File: src/rtl/instr_loader.sv
// Byte-stream instruction loader: assembles big-endian 24-bit words, writes them
// into instruction memory and releases the CPU only after a matching XOR checksum.
module instr_loader #(
  parameter logic [23:0] BASE_ADDR = 24'd10,
  parameter logic [23:0] ADDR_STEP = 24'd3
) (
  input  logic        Clock,
  input  logic        Reset,
  input  logic        start,
  input  logic [7:0]  word_count,
  input  logic        byte_valid,
  input  logic [7:0]  byte_data,
  output logic        byte_ready,
  output logic        mem_we,
  output logic [23:0] mem_addr,
  output logic [23:0] mem_wdata,
  output logic        cpu_hold,
  output logic        done,
  output logic        err,
  output logic [2:0]  dbg_state
);

  // Handshake: a byte moves on a rising edge only when byte_valid and byte_ready
  // are both 1; byte_ready depends on state alone, never on byte_valid.
  typedef enum logic [2:0] {
    IDLE  = 3'd0,
    LOAD  = 3'd1,
    WRITE = 3'd2,
    CHECK = 3'd3,
    DONE  = 3'd4,
    ERR   = 3'd5
  } state_t;

  state_t      state;
  logic [1:0]  byte_idx;
  logic [7:0]  word_idx;
  logic [7:0]  count;
  logic [7:0]  csum;
  logic [15:0] word_buf;
  logic [23:0] addr_acc;
  logic [7:0]  word_idx_nxt;

  assign word_idx_nxt = word_idx + 8'd1;
  assign byte_ready   = (state == LOAD) || (state == CHECK);
  // Hold rises in the same cycle a restart is requested from DONE.
  assign cpu_hold     = (state != DONE) || start;
  assign dbg_state    = state;

  always_ff @(posedge Clock or posedge Reset) begin
    if (Reset) begin
      state     <= IDLE;
      byte_idx  <= 2'd0;
      word_idx  <= 8'd0;
      count     <= 8'd0;
      csum      <= 8'd0;
      word_buf  <= 16'd0;
      addr_acc  <= BASE_ADDR;
      mem_we    <= 1'b0;
      mem_addr  <= 24'd0;
      mem_wdata <= 24'd0;
      done      <= 1'b0;
      err       <= 1'b0;
    end else begin
      case (state)
        IDLE, DONE, ERR: begin
          if (start) begin
            count    <= word_count;
            byte_idx <= 2'd0;
            word_idx <= 8'd0;
            csum     <= 8'd0;
            addr_acc <= BASE_ADDR;
            done     <= 1'b0;
            err      <= 1'b0;
            state    <= (word_count != 8'd0) ? LOAD : CHECK;
          end
        end
        LOAD: begin
          if (byte_valid) begin
            csum <= csum ^ byte_data;
            case (byte_idx)
              2'd0: begin
                word_buf[15:8] <= byte_data;
                byte_idx       <= 2'd1;
              end
              2'd1: begin
                word_buf[7:0] <= byte_data;
                byte_idx      <= 2'd2;
              end
              default: begin
                mem_wdata <= {word_buf, byte_data};
                mem_addr  <= addr_acc;
                mem_we    <= 1'b1;
                byte_idx  <= 2'd0;
                state     <= WRITE;
              end
            endcase
          end
        end
        WRITE: begin
          mem_we   <= 1'b0;
          word_idx <= word_idx_nxt;
          addr_acc <= addr_acc + ADDR_STEP;
          state    <= (word_idx_nxt == count) ? CHECK : LOAD;
        end
        CHECK: begin
          if (byte_valid) begin
            if (byte_data == csum) begin
              done  <= 1'b1;
              state <= DONE;
            end else begin
              err   <= 1'b1;
              state <= ERR;
            end
          end
        end
        default: state <= IDLE;
      endcase
    end
  end

endmodule
File: config.mk
export PLATFORM = asap7
export DESIGN_NAME = instr_loader
export DESIGN_NICKNAME = d
export VERILOG_FILES = /design/src/rtl/instr_loader.sv
export SDC_FILE = /design/constraint.sdc
export NUM_CORES = 1
export LEC_CHECK = 0
export BUFFER_PORTS_ARGS = -buffer_cell BUFx2_ASAP7_75t_R
export CAP_MARGIN = 20
export CORE_MARGIN = 2.5
export CORE_UTILIZATION = 59
export CORNER = BC
export DETAILED_ROUTE_END_ITERATION = 6
export GPL_ROUTABILITY_DRIVEN = 0
export PLACE_DENSITY = 0.81
export SYNTH_ARGS = -nofsm -noshare
export SYNTH_HDL_FRONTEND = slang
export SYNTH_SLANG_ARGS = --single-unit
File: constraint.sdc
# times in ps, capacitances in fF
create_clock -name Clock -period 390 [get_ports Clock]
set_clock_uncertainty 15 [all_clocks]
set_input_delay 0 -clock Clock [delete_from_list [all_inputs] [get_ports Clock]]
set_output_delay 0 -clock Clock [all_outputs]
set_load 2 [all_outputs]
==> results.txt, run 1 <==
The final cell area excluding filler cells is 113.3 µm². The required time of the critical path was 430 ps; the overall fraction of global-route tracks in use was 8.271%. In the global route stage, M2 resource usage came out at 17.52%. The net count of the finished layout is 915.

For the number of global-route vias before repair, the log shows 6227. The floorplan has 44 rows. Entering global routing, the biggest net connects 57 pins.

The run gives 1 as the number of warnings printed during yosys synthesis. The flow ran to the end, and the final reports show no timing, DRC or antenna violations. Across all register-to-register paths, the minimum setup slack is 43 ps.

The final setup slack of the worst path is 42.60 ps, and the non-filler instance count after layout is 996. TritonCTS built the clock tree. For the routed wire length on M3, the log shows 1.055 mm. Synthesis instantiated 37 different standard cells from the library.

For the post-cts sizing count, the log shows 0. Along the worst hold path, the cell count comes to 7. The leakage power figure is 0.05606 µW, and the worst-margin pin slew is 208.2 ps.

A synthesized cell averages 0.1477 µm². In this run the post-CTS setup repair buffer count came out at 0. The clock transition time at the flip-flop clock pins of the worst setup and hold paths was 10 ps.

The number of cells on the worst reg-to-reg path is 4. Cells with a size suffix above 1 make up 37.22% of the layout. The final hold violation count was 0; the M2 layer wirelength in the final routing was 664 µm. The tools report the clock network latency to the later pin of the worst-skew pair as 62 ps. By area the synthesized netlist is led by DFFASRHQNx1, OA21x2, AO21x1. The endpoint identified for the worst register-to-register timing path is mem_addr[12]$_DFFE_PP0P_. The synthesized design spends more area on one cell type than any other, namely DFFASRHQNx1.

The run gives 0 ps as the summed negative setup slack over all endpoints. The count of nets left with antenna violations once routing finished came out at 0. The die covers 298.5 µm². The max-slew headroom at the worst pin was 34.94%; the sequential area share after synthesis was 51.16%. The worst path needs 347.4 ps of the cycle, external delays included. The startpoint identified for the worst register-to-register timing path is dbg_state[1]$_DFFE_PP0P_.

Of all nets on the critical path, the largest fanout is 48. The worst path uses 89.08% of the clock period. Once placement finished, the instance area stood at 99.52 µm².

In the routed design, unresolved DRC markers number 0. Synthesis produced a netlist whose cell count is 602. IR analysis of the VDD net gives a maximum drop of 6106 µV.

In this run the horizontal extent of the chip is 17.28 µm. The first global-routing pass estimated 3.230 mm of wire. After global routing, the most crowded layer is M3. The total overflow left after global routing is 0. Wire segments on M4 add up to 250 µm in the final route. The first TritonRoute pass finished after 4 iterations. The cell area after synthesis is 88.92 µm², and the post-synthesis to final-layout area growth is 27.43%. In this run the number of H-tree levels came out at 4. The count of hold buffers inserted by post-cts repair is 114, and the HPWL after detailed placement is 1.265 mm. The die extent in y is 17.28 µm, and the count of input and output buffers is 75. The average routed wire per standard cell came out at 2.026 µm. Once the floorplan was initialized, standard cells occupied 61.33% of the core. The tools report the type of element launching the critical path as a register. The final worst hold slack is 6.395 ps, and the number of placed cells counting well taps is 850. For the worst setup path, the data arrival time is 387 ps. The worst setup path is captured at a register. Timing would allow up to 2879 MHz. CTS root buffer: BUFx4. In the global route stage, M4 resource usage came out at 2.887%. The total power per unit cell area works out to 20720 nW/µm². The worst setup path is of the reg -> reg kind. CTS saw 120 sinks. The number of diodes added for antenna fixing was 0; the top-level port count was 76. The max-capacitance violation count was 0; the placement-stage worst setup slack was 68.49 ps. Of the post-synthesis cell area, the dominant cell type holds 51.16%.

In this run, synthesis produced a sequential element count of 120. The routed design has 2.018 mm of wire. Setup repair after global routing left no endpoint under its margin. The region available for standard cell placement spans 145.0 µm². In this run the most critical hold path is launched from byte_valid. The path category of the worst min-delay check was in -> reg.

The number of vias per cell after detailed routing was 6.804; the final count of pins violating max slew was 0. The run gives 17.58% as the M3 demand-to-capacity share in global routing. Setup violations remaining at the end of the flow were counted as 0.

The detailed router finished its first iteration with 223 violations. Total of fill cells in the finished design: 660. The number of clock buffers inserted by TritonCTS is 17. The longest clock path from root to sink contains 2 buffers. Across all layers, the routed design uses 6777 vias. For hold timing, the worst endpoint is done$_DFFE_PP0P_.
==> worst max-delay path, cell delays in order (launching register included) <==
cell,delay (ps)
DFFASRHQNx1,63
INVx1,37
OR4x1,68
OR2x2,72
OA21x2,43
==> stage by stage <==
step                      power, µW  util [%]
after floorplan                1545         -
after global placement         1699     68.64
after detailed placement       1719     68.64
after CTS                      2340     78.16
after global routing           2418     78.16
final                          2348     78.16
==> cell families (layout without fill, tap and decap cells) <==
logic type,Yosys count,in the layout,share of synthesized area [%]
flops,120,120,51.16
simple gates,149,149,15.45
xor+xnor,20,20,3.607
other cells,1,120,0.04919
compound gates,185,185,22.00
buf+inv,127,314,7.739
==> cell usage after synthesis <==
library cell / n
OR5x1: 5
BUFx6f: 2
AO21x2: 2
AND5x1: 1
AND3x1: 48
BUFx3: 5
NOR3x1: 1
AO211x2: 1
AO22x1: 2
AO21x1: 53
XNOR2x2: 10
AOI211x1: 2
OR4x1: 8
OAI22x1: 1
OA211x2: 9
AO221x1: 1
INVx2: 2
AND4x1: 5
INVx1: 88
BUFx2: 30
OR4x2: 2
AOI21x1: 31
AO31x2: 1
NAND2x1: 33
OR2x2: 8
DFFASRHQNx1: 120
OR3x4: 2
AND2x2: 3
NOR2x1: 17
OAI21x1: 19
OA21x2: 60
NAND2x2: 1
OR3x1: 13
TIEHIx1: 1
XOR2x2: 10
OR2x4: 2
AO32x1: 3
==> layer usage <==
| metal | part of all wire [%] | vias up |
|---|---|---|
| M3 | 52 | 549 |
| M2 | 33 | 3684 |
| M4 | 12 | 68 |
| M6 | 0 | 0 |
| M5 | 2.3 | 0 |
| M7 | 0 | - |
| M1 | - | 2476 |
==> worst max-delay path by stage <==
stage / start / end / slack, ps / cells past startpoint
2_1_floorplan: Reset / addr_acc[1]$_DFFE_PP1P_ / 61 / 1
3_3_place_gp: dbg_state[1]$_DFFE_PP0P_ / mem_addr[11]$_DFFE_PP0P_ / 71 / 4
3_5_place_dp: dbg_state[1]$_DFFE_PP0P_ / mem_addr[19]$_DFFE_PP0P_ / 68 / 4
4_1_cts: dbg_state[1]$_DFFE_PP0P_ / mem_wdata[1]$_DFFE_PP0P_ / 61 / 5
5_1_grt: dbg_state[1]$_DFFE_PP0P_ / mem_addr[11]$_DFFE_PP0P_ / 42 / 4
6_report: dbg_state[1]$_DFFE_PP0P_ / mem_addr[12]$_DFFE_PP0P_ / 43 / 4
==> state kept, by name (all words and copies together), names as in the netlist, 2 cells and up <==
register   count
byte_idx       2
count          8
dbg_state      3
word_buf      16
word_idx       8
mem_wdata     24
csum           8
mem_addr      24
addr_acc      24
==> final cells by class <==
class	count	area (µm²)	share of cell area, %
clock buffer	28	5.176	4.568
clock inverter	4	0.3062	0.2702
timing repair buffer	192	14.04	12.39
multi-input combinational	354	36.51	32.22
sequential	120	45.49	40.14
tie	120	5.249	4.632
inverter	90	3.980	3.513
tap	88	2.566	2.265
==> layout by cell type, fill, tap and decap left out, types with 5 or more instances in the layout <==
cell type,netlist,layout
AND3x1,48,48
AND4x1,5,5
AO21x1,53,53
AOI21x1,31,31
BUFx10,0,16
BUFx12,0,5
BUFx2,30,193
DFFASRHQNx1,120,120
INVx1,88,87
NAND2x1,33,33
NOR2x1,17,17
OA211x2,9,9
OA21x2,60,60
OAI21x1,19,19
OR2x2,8,8
OR3x1,13,13
OR4x1,8,8
OR5x1,5,5
TIEHIx1,1,120
XNOR2x2,10,10
XOR2x2,10,10
==> power by group <==
group / leakage (µW) / total, µW / internal, µW / switching (µW)
combinational: 0.0371 / 959 / 492 / 467
sequential: 0.0139 / 826 / 683 / 144
clock: 0.00504 / 563 / 368 / 194
total: 0.0561 / 2350 / 1540 / 805
(Power assumes the default switching activity.)
==> run 2, diff against run 1 <==
Settings changed: BUFFER_PORTS_ARGS -buffer_cell BUFx2_ASAP7_75t_R to -buffer_cell BUFx4_ASAP7_75t_R.
==> results.txt, run 2 (same netlist as run 1, synthesis figures left out) <==
The internal power came out at 1631 µW. Clock-pin slew was measured on the worst setup and hold paths at 11 ps. The logs give 0 for the max-capacitance violation count and 51.53 ps for the final setup slack of the worst path. The share of total power in combinational logic came out at 42.0%. Switching power as a share of total power: 33.19%.

The tools report the final count of pins violating max slew as 0. Entering global routing, the biggest net connects 57 pins. Endpoint class of the critical path: a register. Traced cell by cell, the critical path runs through INVx1 > OR4x1 > BUFx3 > OR2x2 > BUFx3 > AOI21x1. The part of the power in registers is 33.8%. The run gives 1.020 mm as the routed wire length on M3. After detailed routing, the wire length on M2 is 662 µm.

Setup violations remaining at the end of the flow were counted as 0. Once the floorplan was initialized, standard cells occupied 61.33% of the core. The min-delay analysis places its worst path in the category in -> reg. After detailed routing, the number of remaining DRC violations is 0. The net count of the finished layout is 906.

In the final layout, the registers with the most flip-flops are addr_acc: 24 flops, mem_addr: 24 flops, mem_wdata: 24 flops. The total power per unit cell area works out to 21180 nW/µm². Placement-stage worst setup slack: 79.05 ps. The flow ran to the end, and the final reports show no timing, DRC or antenna violations. The remaining number of nets flagged by the antenna check after routing is 0.

Post-route minimum period: 338.5 ps. The clock network latency to the later pin of the worst-skew pair was 62 ps. Detailed routing placed a total of 254 µm of wire on M4.

The number of clock buffers inserted by TritonCTS is 17, and the overall die width is 17.28 µm. CTS placed an instance of BUFx4 at the clock tree root. The final worst hold slack came out at 3.161 ps.

Global routing consumed, over all layers together, 8.152% of the routing resources. The logs give 79.49% for the utilization after layout and 1.285 mm for the HPWL after detailed placement. The floorplan has 44 rows. In this run the worst path has a maximum fanout of 42. The switching power is 810.2 µW. The top cell types in the final layout, fill and taps aside, are DFFASRHQNx1, TIEHIx1, BUFx2. Among all stages on the critical path, the largest delay is contributed by DFFASRHQNx1.

The clock network burns 24.2% of the power. The critical path is of the reg -> reg type. On the worst path, the slowest cell contributes a delay of 63 ps.

The fraction of final layout cells with drive strength greater than 1 works out to 36.60%. The run gives 0 as the overflow left after global routing. The run gives 0.05935 µW as the leakage power figure. The via count is 6691, and the number of vias per cell after detailed routing is 6.779. The total number of clock tree sinks is 120, and the number of global-route vias before repair is 6211.

The average routed wire per standard cell is 2.011 µm. In this run the deepest clock path goes through 2 buffers. Measured along the y axis, the die boundary spans 17.28 µm. The routed wire length came out at 1.985 mm. Setup repair after global routing left no endpoint under its margin.

In this run the count of I/O pins placed on the die edge is 76. The buffers inserted during post-CTS setup optimization came out at 0. Of the available clock period, the critical path in the final layout requires 86.79%. The data arrival time of the critical path is 370 ps. For this run, the top clock speed supported by timing is 2955 MHz.

For the standard cell core area, the log shows 145.0 µm². Port buffering added 75 buffers. The first routing iteration left 225 violations. The tools report the max-slew headroom at the worst pin as 41.53%. At the pin with the least slew margin, the transition time is 187.1 ps. The run gives 3.192 mm as the wire length of the first global-routing pass. Final hold violation count: 0. The most numerous cell type found on the critical path is BUFx3. The logs give 4 for the number of H-tree levels and 5536 µV for the worst IR drop on VDD.

The post-synthesis to final-layout area growth is 29.60%. The run gives 3 as the number of search-and-repair iterations in the first detailed-routing pass. Summing all flip-flop and latch instances after layout gives 45.49 µm². For the total of fill cells in the finished design, the log shows 681. STA classifies the critical path startpoint as a register.

For the required time of the critical path, the log shows 421 ps. The number of diodes added for antenna fixing was 0; the overall die area was 298.5 µm². TritonCTS built the clock tree. After routing, the total negative slack on setup checks comes to 0 ps. Summing all multi-input logic gate instances after layout gives 36.51 µm².
-- run 2: changes by cell type in the layout (fill, tap and decap cells not counted), sizes merged --
| cell | before | now |
|---|---|---|
| BUF | 220 | 209 |
| INV | 94 | 96 |
-- run 2: layer usage --
| metal | GRT usage (%) | share of wire, % | vias to the layer above |
|---|---|---|---|
| M7 | 0 | 0 | - |
| M6 | 0 | 0 | 0 |
| M5 | 1.980 | 2.4 | 0 |
| M4 | 3.212 | 13 | 56 |
| M3 | 16.69 | 51 | 503 |
| M2 | 17.76 | 33 | 3674 |
| M1 | - | - | 2458 |
-- run 2: cell type report --
type	count	area share (%)
tie cells	120	4.555
clock inverters	6	0.4681
multi-input cells	354	31.68
clock buffers	26	4.593
flip-flops and latches	120	39.47
inverters	90	3.454
repair buffers	183	13.55
well taps	88	2.227
-- run 2: critical path, delay by kind of cell (launching register included) --
family / cells / cell delay [ps]
and+or+nand+nor: 2 / 95
AOI/OAI and AO/OA: 1 / 11
DFF: 1 / 63
buffers and inverters: 3 / 105
-- run 2: power groups by stage --
stage          clock network, µW  logic (µW)  registers [µW]
6_report                     590        1030             826
5_1_grt                      609        1070             837
4_1_cts                      592        1020             825
3_5_place_dp                   0         959             834
3_3_place_gp                   0         944             827
2_1_floorplan                  0         741             805
-- run 2: final timing paths --
kind | slack, ps | to | from | cells past startpoint
worst max register to register | 52 | mem_addr[10]$_DFFE_PP0P_ | dbg_state[1]$_DFFE_PP0P_ | 6
worst max-delay path | 52 | mem_addr[10]$_DFFE_PP0P_ | dbg_state[1]$_DFFE_PP0P_ | 6
worst min register to register | 24 | mem_wdata[19]$_DFFE_PP0P_ | mem_wdata[19]$_DFFE_PP0P_ | 1
max in group asynchronous | 272 | mem_addr[5]$_DFFE_PP0P_ | Reset | 9
min in group asynchronous | 5 | addr_acc[3]$_DFFE_PP1P_ | Reset | 8
worst min-delay path | 3 | count[0]$_DFFE_PP0P_ | word_count[0] | 7
-- run 2: through the flow --
step	cell area, µm²	total power [µW]	cells
4_1_cts	115.2	2442	987
3_5_place_dp	102.0	1793	853
5_1_grt	115.2	2518	987
3_3_place_gp	102.0	1771	853
2_1_floorplan	94.13	1545	721
6_report	115.2	2441	987
-- run 2: timing repair --
action / in CTS / in global routing
hold buffers: 102 / 0
endpoints found under the hold margin: 94 / 0
gates resized for setup: 0 / 0
==> run 3, diff against run 2 <==
Settings changed: ABC_AREA from default to 1, REMOVE_ABC_BUFFERS from default to 1.
==> results.txt, run 3 <==
Compared with the post-synthesis result, the final layout area differs by 28.11%. The final hold violation count was 0. In the final layout, the share of cells above drive strength 1 is 28.92%. The cell with the most instances after synthesis was INVx1. The floorplan step defined a die boundary enclosing 304.4 µm². For the M4 routed wirelength, the log shows 224 µm. The remaining number of nets flagged by the antenna check after routing came out at 0.

The max-capacitance violation count is 0. Clock transition time at the flip-flop clock pins of the worst setup and hold paths: 12 ps. The final layout contains routed wiring with a total length of 1.909 mm. The total of flip-flops plus latches after synthesis came out at 120. Synthesis instantiated 39 different standard cells from the library. The clock passes through at most 2 buffers. The tools report the number of H-tree levels as 4.

Tracing the worst setup path back leads to its startpoint at dbg_state[0]$_DFFE_PP0P_. Timing analysis after detailed placement gives a worst setup slack of 129.1 ps. In the final design database the tool counted 958 nets.

The number of clock buffers inserted by TritonCTS is 17. Of all flip-flops after synthesis, the portion carrying an async set or reset was 100.0%. The cell count after synthesis is 645, and the count of input and output buffers is 75.

The clock network latency to the later pin of the worst-skew pair is 62 ps. The analysis attributes to cell leakage a power of 0.05711 µW. The number of warnings printed during yosys synthesis is 1, and the worst IR drop on VDD is 5875 µV. In the routed layout, each cell is associated on average with a via count of 6.326. The number of diodes added for antenna fixing is 0. The biggest area contributor in the post-synthesis netlist is DFFASRHQNx1. The path class of the tightest hold or removal check is in -> reg.

Measured in cells, the most critical reg-to-reg path has a length of 7. In this run the tightest slew margin relative to its limit is 57.23%. The overflow left after global routing is 0. In this run the worst setup path terminates at mem_wdata[1]$_DFFE_PP0P_. For the number of placed cells counting well taps, the log shows 911. The leading register cell type out of synthesis is DFFASRHQNx1. For flop-to-flop paths, the worst setup slack is 112 ps. The detailed router's first-iteration violation count is 211. The simple-gate share of the synthesized area is 21.30%, and the HPWL after detailed placement is 1.281 mm. Setup repair after global routing left no endpoint under its margin. The endpoint class of the critical path was a register. Yosys attributes the largest share of cell area to DFFASRHQNx1, NOR2x1, AO21x1. The finished layout holds 1041 standard cells, fillers aside. The design draws 2347 µW. The synthesized-area fraction occupied by ao, oa, aoi and oai cells works out to 16.62%. The required time of the critical path was 431 ps. For the top-level port count, the log shows 76. The overall die width is 17.45 µm, and the final worst hold slack is 3.033 ps.

For this design the ratio of total power to cell area is 20040 nW/µm². A synthesized cell averages 0.1417 µm². Final setup slack of the worst path: 112.2 ps. The share of Yosys cell area claimed by the top area cell type came out at 49.77%.

Of the synthesized area, sequential elements account for 49.77%. Entering global routing, the biggest net connects 57 pins. The synthesized netlist devotes 2.807% of its cell area to XOR and XNOR gates. For the worst setup path, the data arrival time is 319 ps. After filler insertion, the fill cell instance count of the layout stands at 689. The worst setup path is of the reg -> reg kind. The cell area after synthesis was 91.40 µm².

The number of global-route vias before repair was 6293. In the layout the commonest cells are INVx1, DFFASRHQNx1, TIEHIx1. The initial utilization of the core area, before any placement, comes to 60.83%. Derived from the worst setup path, the maximum achievable clock frequency is 3600 MHz. The DRC violation count after routing was 0. The die extent in y was 17.45 µm. The critical register-to-register path startpoint is dbg_state[0]$_DFFE_PP0P_. By area, the combinational part of the netlist is dominated by simple AND/OR/NAND/NOR gates.

The run gives 0 as the setup violation total in the final timing report. Row generation in the floorplan step produced 45 rows. The destination of the worst register-to-register timing path is mem_wdata[1]$_DFFE_PP0P_. For the final count of pins violating max slew, the log shows 0. The worst setup path is launched from a register.

Ranked by instance count, the synthesized netlist is headed by INVx1, DFFASRHQNx1, NOR2x1, AO21x1, NAND2x1. The adder and majority gate portion of the synthesized area is 0%. The detailed router put a total of 625 µm of wire on M2. Standard cell core area: 150.2 µm².

At the pin with the least slew margin, the transition time is 136.9 ps. TritonCTS built the clock tree. The first global-routing pass estimated 3.115 mm of wire. The via count was 6585. The routed design could run at a clock period as short as 277.8 ps.

The routed wire length on M3 came out at 986 µm. Average routed wire per standard cell: 1.834 µm. The flow ran to the end, and the final reports show no timing, DRC or antenna violations.

The beginning of the worst hold path is word_count[7]. The largest registers in the layout are addr_acc: 24 flops, mem_addr: 24 flops, mem_wdata: 24 flops. Of the available clock period, the critical path in the final layout requires 71.23%. Leaving out fill and tap cells, the most frequent cell in the layout is INVx1. The number of search-and-repair iterations in the first detailed-routing pass came out at 4. The run gives 120 as the total number of clock tree sinks. For this run, the total global-route usage over all layers was measured as 7.811%. CTS root buffer: BUFx4. The top fanout value on the critical path was 33; the buffers inserted during post-CTS setup optimization was 0.
==> run 3: cell types whose count changed in the layout (fill, tap and decap cells not counted), sizes merged, moves of 15 or more <==
| cell | change |
|---|---|
| AND3 | -16 |
| AO21 | +32 |
| AOI21 | -21 |
| INV | +53 |
| NOR2 | +80 |
| OA21 | -57 |
| OR3 | -15 |
==> run 3: logic make-up after synthesis <==
group,after synthesis
xor gates and xnor gates,16
DFF,120
other,1
buffers and inverters,159
AOI/OAI and AO/OA,148
and+or+nand+nor,201
==> run 3: area by class of cell <==
type                            instances  area, µm²  area share (%)
Clock buffer                           19      3.776           3.225
Sequential cell                       120      45.49           38.85
Tie cell                              120      5.249           4.483
Clock inverter                         13      1.137          0.9712
Multi-Input combinational cell        365      37.24           31.80
Tap cell                               90      2.624           2.241
Timing Repair Buffer                  178      15.35           13.11
Inverter                              136      6.226           5.317
==> run 3: worst min-delay path by stage <==
stage / endpoint / slack, ps / depth (start not counted)
6_report: count[7]$_DFFE_PP0P_ / 3 / 7
5_1_grt: count[7]$_DFFE_PP0P_ / 2 / 7
4_1_cts: count[6]$_DFFE_PP0P_ / 0.1 / 7
3_5_place_dp: count[3]$_DFFE_PP0P_ / 6 / 2
3_3_place_gp: count[3]$_DFFE_PP0P_ / 6 / 2
2_1_floorplan: mem_wdata[0]$_DFFE_PP0P_ / -12 / 1
==> run 3: repair_timing <==
item | CTS | global route
endpoints found under the hold margin | 102 | 0
resized for setup | 0 | 0
hold buffers | 98 | 0
==> run 3: layer usage <==
metal / track usage [%] / vias up / part of all wire [%]
M4: 3.202 / 83 / 12
M1: - / 2498 / -
M6: 0 / 0 / 0
M3: 16.14 / 434 / 52
M2: 16.03 / 3570 / 33
M7: 0 / - / 0
M5: 2.644 / 0 / 3.8
==> run 3: critical path, cell delays in order (launching register included) <==
cell and delay (ps):
DFFASRHQNx1 61, INVx3 15, AND3x4 25, AND3x2 44, BUFx3 45, NOR2x1 15, AO21x1 18, BUFx2 13
==> run 3: metrics by stage <==
stage | setup TNS (ps) | util [%] | cell area (µm²)
after floorplan | -851.9 | - | 94.17
after global placement | 0 | 69.91 | 105.0
after detailed placement | 0 | 69.91 | 105.0
after CTS | 0 | 77.93 | 117.1
after global routing | 0 | 77.93 | 117.1
final | 0 | 77.93 | 117.1
==> run 3: report_power, final <==
group | leakage (µW) | total, µW | internal, µW | switching (µW)
sequential | 0.0137 | 822 | 679 | 143
combinational | 0.0390 | 1020 | 532 | 487
clock | 0.00444 | 506 | 290 | 216
total | 0.0571 | 2350 | 1500 | 845
